**config.mk**
```make
export PLATFORM = ihp-sg13g2
export DESIGN_NAME = if_id_stage
export DESIGN_NICKNAME = d
export VERILOG_FILES = /design/src/rtl/if_id_stage.sv
export SDC_FILE = /design/constraint.sdc
export NUM_CORES = 1
export LEC_CHECK = 0
export BUFFER_PORTS_ARGS = -buffer_cell sg13g2_buf_4
export CORE_MARGIN = 20
export CORE_UTILIZATION = 49
export CTS_CLUSTER_DIAMETER = 120
export CTS_CLUSTER_SIZE = 4
export DETAILED_ROUTE_END_ITERATION = 10
export GPL_ROUTABILITY_DRIVEN = 0
export PLACE_DENSITY = 0.8
export SLEW_MARGIN = 20
export SYNTH_ARGS = -nofsm -noshare
export SYNTH_HDL_FRONTEND = slang
export SYNTH_SLANG_ARGS = --single-unit
```
**constraint.sdc**
```tcl
create_clock -name clk -period 2.85 [get_ports clk]
set_input_delay 0.4275 -clock clk [delete_from_list [all_inputs] [get_ports clk]]
set_output_delay 0.4275 -clock clk [all_outputs]
set_load 0.01 [all_outputs]
```
**src/rtl/if_id_stage.sv**
```systemverilog
// Fetch-to-decode stage: 2-entry skid buffer that slices decoded MIPS fields from the head entry.
// Optional perf counters (stall_cnt, flush_cnt) are built when IFID_PERF_CNT_EN is defined.
module if_id_stage #(
  parameter int              PC_W         = 32,
  parameter logic [PC_W-1:0] RESET_PC_TAG = '0
) (
  input  logic            clk,
  input  logic            rst,
  input  logic            in_valid,
  output logic            in_ready,
  input  logic [31:0]     in_instr,
  input  logic [PC_W-1:0] in_pc,
  input  logic            flush,
  output logic            out_valid,
  input  logic            out_ready,
  output logic [PC_W-1:0] out_pc,
  output logic [5:0]      out_opcode,
  output logic [4:0]      out_rs,
  output logic [4:0]      out_rt,
  output logic [4:0]      out_rd,
  output logic [4:0]      out_shamt,
  output logic [5:0]      out_funct,
  output logic [15:0]     out_imm
`ifdef IFID_PERF_CNT_EN
  ,
  output logic [31:0]     stall_cnt,
  output logic [15:0]     flush_cnt
`endif
);

  typedef struct packed {
    logic [31:0]     instr;
    logic [PC_W-1:0] pc;
  } entry_t;

  logic   main_valid, skid_valid;
  entry_t main_e, skid_e, in_e;
  logic   accept, deliver;

  assign in_e    = '{instr: in_instr, pc: in_pc};
  assign in_ready  = !skid_valid;
  assign out_valid = main_valid;
  assign accept  = in_valid & in_ready;
  assign deliver = out_valid & out_ready;

  always_ff @(posedge clk or posedge rst) begin
    if (rst) begin
      main_valid <= 1'b0;
      skid_valid <= 1'b0;
      main_e     <= '0;
      skid_e     <= '0;
    end else if (flush) begin
      main_valid <= 1'b0;
      skid_valid <= 1'b0;
    end else if (!main_valid) begin
      if (accept) begin
        main_e     <= in_e;
        main_valid <= 1'b1;
      end
    end else if (!skid_valid) begin
      if (accept && deliver) begin
        main_e <= in_e;
      end else if (accept) begin
        skid_e     <= in_e;
        skid_valid <= 1'b1;
      end else if (deliver) begin
        main_valid <= 1'b0;
      end
    end else if (deliver) begin
      // skid promotes to head so program order is kept
      main_e     <= skid_e;
      skid_valid <= 1'b0;
    end
  end

  // Outputs are masked while empty so nothing stale leaks downstream
  always_comb begin
    out_pc     = RESET_PC_TAG;
    out_opcode = '0;
    out_rs     = '0;
    out_rt     = '0;
    out_rd     = '0;
    out_shamt  = '0;
    out_funct  = '0;
    out_imm    = '0;
    if (main_valid) begin
      out_pc     = main_e.pc;
      out_opcode = main_e.instr[31:26];
      out_rs     = main_e.instr[25:21];
      out_rt     = main_e.instr[20:16];
      out_rd     = main_e.instr[15:11];
      out_shamt  = main_e.instr[10:6];
      out_funct  = main_e.instr[5:0];
      out_imm    = main_e.instr[15:0];
    end
  end

`ifdef IFID_PERF_CNT_EN
  always_ff @(posedge clk or posedge rst) begin
    if (rst) begin
      stall_cnt <= '0;
      flush_cnt <= '0;
    end else begin
      if (out_valid && !out_ready && stall_cnt != '1) stall_cnt <= stall_cnt + 32'd1;
      if (flush && (main_valid || skid_valid) && flush_cnt != '1) flush_cnt <= flush_cnt + 16'd1;
    end
  end
`endif

endmodule
```
==> results.toml, run 1 <==
[outcome]
status = "finished with violations"
violations = "max-fanout violations"

[sta]
drv_fanout = 1
finalCritPeriodShare_pct = 70.9
finalSetupTns_ns = 0
setup_slack_ns = 0.829
slew_headroom_pct = 74.0
timing.fmax_ghz = 0.495
worst_pin_slew_ns = 0.651
setup_viol = 0
rsz0062_at_grt = "false"
maxSlewViolCount = 0
skew_ns = 0.00413
period_needed_ns = 2.02
final_hold_viol_count = 0

[clock_tree]
cts_tree = "built"
numCtsBuffers = 49
clkLatencyLatePin_ns = 0.36
h-tree-depth = 5
ctsResizeCount = 0
cts.clk_slew.worst_paths_ns = 0.02
cts_setup_buffers = 0
cts_hold_buf = 0
clock_path_buffers = 3
cts_sinks = 130
cts_root_buffer = "buf_8"

[setup_path]
cpMaxStageDelayCell = "dfrbpq_1"
worstPathMaxFanout = 8
crit_family = "buffers and inverters"
cpMostUsedCell = "buf_1"
max_stage_delay_ns = 0.21
required_ns = 2.42
worstSetupPathType = "flip-flop to output pin"
path_cells = "buf_1 > buf_1 > buf_1 > buf_1 > buf_1 > and2_1 > buf_4"
crit_buf_inv = 6
end_kind = "output pin"
cp.arrival_ns = 1.59
cp-start-kind = "flip-flop"

[floorplanning]
pin_count = 151
n_tap_cell = 0
die_w_um = 190
fp.dieH_um = 190
start_util_pct = 50.2
rows = 39
core_area_um2 = 22100
die_area_um2 = 36200

[grt]
grt_pass1_wl_mm = 31.9
grt_start_max_net_pins = 17
antenna_found_initial = 0
grt_pass1_vias = 4483
grtUsageTotal_pct = 7.69
grt_overflow = 0

[detailed_routing]
drt_iter0_markers = 140
drtAntennaViolNets = 0
drc = 0
routedWlPerCell_um = 31.0
firstDrtPassIters = 4
routed_via_density = 5.86
num_vias = 3889
wl_mm = 20.6

[cells_and_area]
finalNetCount = 733
syn2layout_area_growth_pct = 32.8
n_antenna_cell = 0
fillCellCount = 974
drive_gt1_share_pct = 30.7
stdcell_count = 664
final_area_um2 = 14700

[power_and_ir_drop]
p_leak_nw = 609
p_total_w = 0.00621
vdd_drop_max_uv = 4020
p_per_area_nw_per_um2 = 422

[place]
io_buffers = 150
place_ws_ns = 0.902
dp_cells = 613
hpwlAfterDp_mm = 15.8
place_area_um2 = 13200

[synthesis]
synth_nets = 514
synth_cell_types = 15
synth-seq-cells = 130
yosysWarnings = 1
synth_top_area_share_pct = 57.5
synth_area_um2 = 11100
syn_avg_cell_area_um2 = 24.9
yosysSeqAreaShare_pct = 57.5
yosys-top-cells-area = "dfrbpq_1, mux2_1, and2_1"
netlist.top_cell.by_area = "dfrbpq_1"
synthCells = 445

[min_path]
hold_path.class = "input port to flip-flop"

[flow_run]
cap_viol_max_count = 0
-- stage by stage --
| stage | hold slack [ns] | util [%] |
|---|---|---|
| global placement | 0.307 | 59.8 |
| finish | 0.216 | 66.6 |
| global route | 0.197 | 66.6 |
| floorplan | 0.298 | - |
| CTS | 0.200 | 66.6 |
| detailed placement | 0.309 | 59.8 |
-- sequential cells by signal (all words and copies together), names as in the netlist --
| signal | flops |
|---|---|
| skid_valid | 1 |
| skid_e | 64 |
| main_e | 64 |
| out_valid | 1 |
-- cells in the mapped netlist --
master and instances:
buf_1 23, nand4_1 1, nand2b_1 1, inv_1 3, or2_1 1, buf_2 7
a221oi_1 2, nand2_1 3, mux2_1 192, and2_1 64, dfrbpq_1 130, buf_4 7
buf_8 8, a22oi_1 1, nor2_1 2
-- final timing paths --
path	from	end	slack, ns	cells past startpoint
min	flush	out_valid	0.22	2
min reg2reg	main_e[34]	main_e[34]	0.31	1
max reg2reg	out_valid	main_e[50]	1.02	6
min in group asynchronous	rst	main_e[45]	0.35	2
max in group asynchronous	rst	skid_e[14]	1.73	5
max	out_valid	out_opcode[4]	0.83	7
-- per-layer routing --
metal	wire length, um	track usage [%]	part of all wire (%)	vias to the layer above
Metal2	11100	18.9	54	1792
Metal4	104	0	0.51	0
Metal5	0	0	0	-
Metal3	9400	12.6	46	17
Metal1	-	-	-	2080
-- worst register-to-register path, stage by stage, from the launching register on --
cell      delay (ns)
dfrbpq_1        0.20
buf_1           0.15
or2_1           0.13
a221oi_1        0.54
buf_1           0.25
buf_1           0.24
mux2_1          0.21
-- final cells by class --
class / instances / area, um^2 / area share, %
Multi-Input combinational cell: 267 / 4170 / 28.3
Sequential cell: 130 / 6370 / 43.3
Timing Repair Buffer: 213 / 2640 / 18.0
Clock buffer: 49 / 1500 / 10.2
Inverter: 3 / 18.1 / 0.123
Clock inverter: 2 / 10.9 / 0.0740
-- where the power goes --
group	switching, W	internal (W)
Combinational	0.000221	0.000449
Sequential	0.000157	0.00307
Clock	0.000660	0.00166
Total	0.00104	0.00518
-- logic make-up (layout without fill, tap and decap cells) --
group / count (synthesis) / in the layout / synth area share [%]
muxes: 192 / 192 / 31.5
DFF: 130 / 130 / 57.5
and+or+nand+nor: 72 / 72 / 5.83
buffers and inverters: 48 / 267 / 4.85
AOI/OAI and AO/OA: 3 / 3 / 0.360
-- cells in the final DEF (no fill, tap or decap), drive strengths merged --
cell type	instances
buf	262
mux2	192
dfrbpq	130
and2	64
inv	5
nand2	3
nor2	2
a221oi	2
nand4	1
or2	1
nand2b	1
a22oi	1
(Power assumes the default switching activity.)
==> inputs of run 2 (changes only) <==
Settings changed: ABC_AREA set to 1, CORE_UTILIZATION 49 to 51.
Clock period 2.85 ns to 1.85 ns, I/O delays scaled along.
==> results.toml, run 2 <==
[setup_path]
cp-start-kind = "flip-flop"
end_kind = "output pin"
path_cells = "buf_1 > buf_4 > buf_1 > buf_1 > nand2_1 > inv_1 > buf_4"
required_ns = 1.57
cpMostUsedCell = "buf_1"
worstSetupPathType = "flip-flop to output pin"
cpMaxStageDelayCell = "dfrbpq_1"
cp.arrival_ns = 1.44
max_stage_delay_ns = 0.22
rr_worst_depth = 8
worstPathMaxFanout = 8

[sta]
setup_viol = 0
maxSlewViolCount = 0
setup_slack_ns = 0.136
period_needed_ns = 1.71
slew_headroom_pct = 89.3
finalCritPeriodShare_pct = 92.7
drv_fanout = 1
timing.fmax_ghz = 0.583
rsz0062_at_grt = "false"
skew_ns = 0.0114
worst_pin_slew_ns = 0.269
finalSetupTns_ns = 0
final_hold_viol_count = 0

[place]
io_buffers = 150
hpwlAfterDp_mm = 20.9
place_ws_ns = 0.425

[detailed_routing]
routed_via_density = 5.38
drt_iter0_markers = 263
num_vias = 6294
routedWlPerCell_um = 22.7
drc = 0
drtAntennaViolNets = 0
wl_mm = 26.6
firstDrtPassIters = 5

[synthesis]
netlist.top_cell.by_area = "dfrbpq_1"
synth_ff_type = "dfrbpq_1"
synthTopCellsByCount = "nand2_1, inv_1, dfrbpq_1"
synth-compound-area-share_pct = 4.45
synth-seq-cells = 130
synth-simple-area-share_pct = 31.5
synth_comb_area_leader = "simple AND/OR/NAND/NOR gates"
synth_top_area_share_pct = 46.9
post-synth-top-count-cell = "nand2_1"
synth_area_um2 = 13600
yosys-top-cells-area = "dfrbpq_1, nand2_1, nand3_1"
synth_nets = 1003
synthMuxAreaShare_pct = 0
yosysSeqAreaShare_pct = 46.9
synthCells = 934
syn_avg_cell_area_um2 = 14.5
synthXorXnorAreaFrac_pct = 0
synth_cell_types = 16
yosysWarnings = 1

[min_path]
worstHoldPathCells = 2
hold_path.class = "input port to flip-flop"

[flow_run]
cap_viol_max_count = 0

[grt]
grt_overflow = 0
grtUsageTotal_pct = 8.63
grt_pass1_vias = 6489
antenna_found_initial = 0
use_metal4_pct = 0
grtUsagemetal3_pct = 13.5
grt_pass1_wl_mm = 42.0
grtUsagemetal2_pct = 21.9
grt_most_used_layer = "Metal2"
grt_start_max_net_pins = 17

[cells_and_area]
layout_common_cells = "nand2_1, buf_4, inv_1"
final_common_cell = "nand2_1"
top_regs = "main_e (64), skid_e (64)"
n_antenna_cell = 0
drive_gt1_share_pct = 23.2
syn2layout_area_growth_pct = 21.8
finalNetCount = 1239

[power_and_ir_drop]
p_per_area_nw_per_um2 = 575
p_leak_nw = 703
vdd_drop_max_uv = 17700

[clock_tree]
cts_root_buffer = "buf_8"
cts.clk_slew.worst_paths_ns = 0.02
clock_path_buffers = 3
cts_setup_buffers = 0
cts_hold_buf = 0
numCtsBuffers = 49
h-tree-depth = 5
cts_tree = "built"
cts_sinks = 130
clkLatencyLatePin_ns = 0.37

[floorplanning]
core_area_um2 = 25800
n_tap_cell = 0
start_util_pct = 52.5
rows = 42
die_w_um = 203
die_area_um2 = 41300
pin_count = 151
fp.dieH_um = 203

[outcome]
status = "finished with violations"
violations = "max-fanout violations"
## run 2: changes by cell type in the layout (fill, tap and decap cells not counted), sizes merged, moves of 2 or more
cell   delta
inv     +130
nor2      +2
and2     -64
buf      +54
nand2   +387
o21ai    +64
mux2    -192
nand3   +128
## run 2: logic make-up after synthesis
kind of cell	after synthesis
AND/OR/NAND/NOR	523
buffers and inverters	215
flip-flops	130
AO/OA/AOI/OAI	66
## run 2: report_power, final
part           total, W  internal (W)  switching (W)
logic           0.00104      0.000491       0.000545
clock network   0.00358       0.00256        0.00102
registers       0.00490       0.00464       0.000251
## run 2: what timing repair did
item	in CTS	in global routing
hold endpoints to repair	0	0
endpoints found under the setup margin	0	1
gates resized for setup	0	1
## run 2: metrics by stage
stage	cells	area, um^2	hold WS (ns)	total power, W	utilization [%]
2_1_floorplan	934	13600	0.266	0.00557	-
3_3_place_gp	1119	15000	0.275	0.00590	58.1
3_5_place_dp	1119	15000	0.280	0.00595	58.1
4_1_cts	1170	16500	0.0386	0.00955	64.0
5_1_grt	1170	16500	0.0336	0.00985	64.0
6_report	1170	16500	0.0611	0.00951	64.0
## run 2: layout make-up
cell class                      instances  area [um^2]
Multi-Input combinational cell        589         4880
Clock buffer                           49         1500
Inverter                              133          726
Timing Repair Buffer                  267         3040
Sequential cell                       130         6370
Fill cell                            1349         9300
Clock inverter                          2         10.9
## run 2: worst paths after layout
check,startpoint,end,slack [ns]
worst max-delay path,out_valid,out_imm[15],0.14
worst min-delay path,flush,skid_valid,0.06
worst max register to register,skid_valid,main_e[10],0.46
worst min register to register,main_e[4],main_e[4],0.28
max in group asynchronous,rst,main_e[54],1.10
min in group asynchronous,rst,main_e[24],0.19
## run 2: layer usage
metal   vias up  wire length [um]
Metal1     3419                 -
Metal2     2767             14600
Metal3      108             11500
Metal5        -                 0
Metal4        0               534
## run 2: worst max-delay path: cells and delay by family (launching register included)
kind	cells	cell delay (ns)
and+or+nand+nor	1	0.08
DFF	1	0.22
buffers and inverters	6	0.76
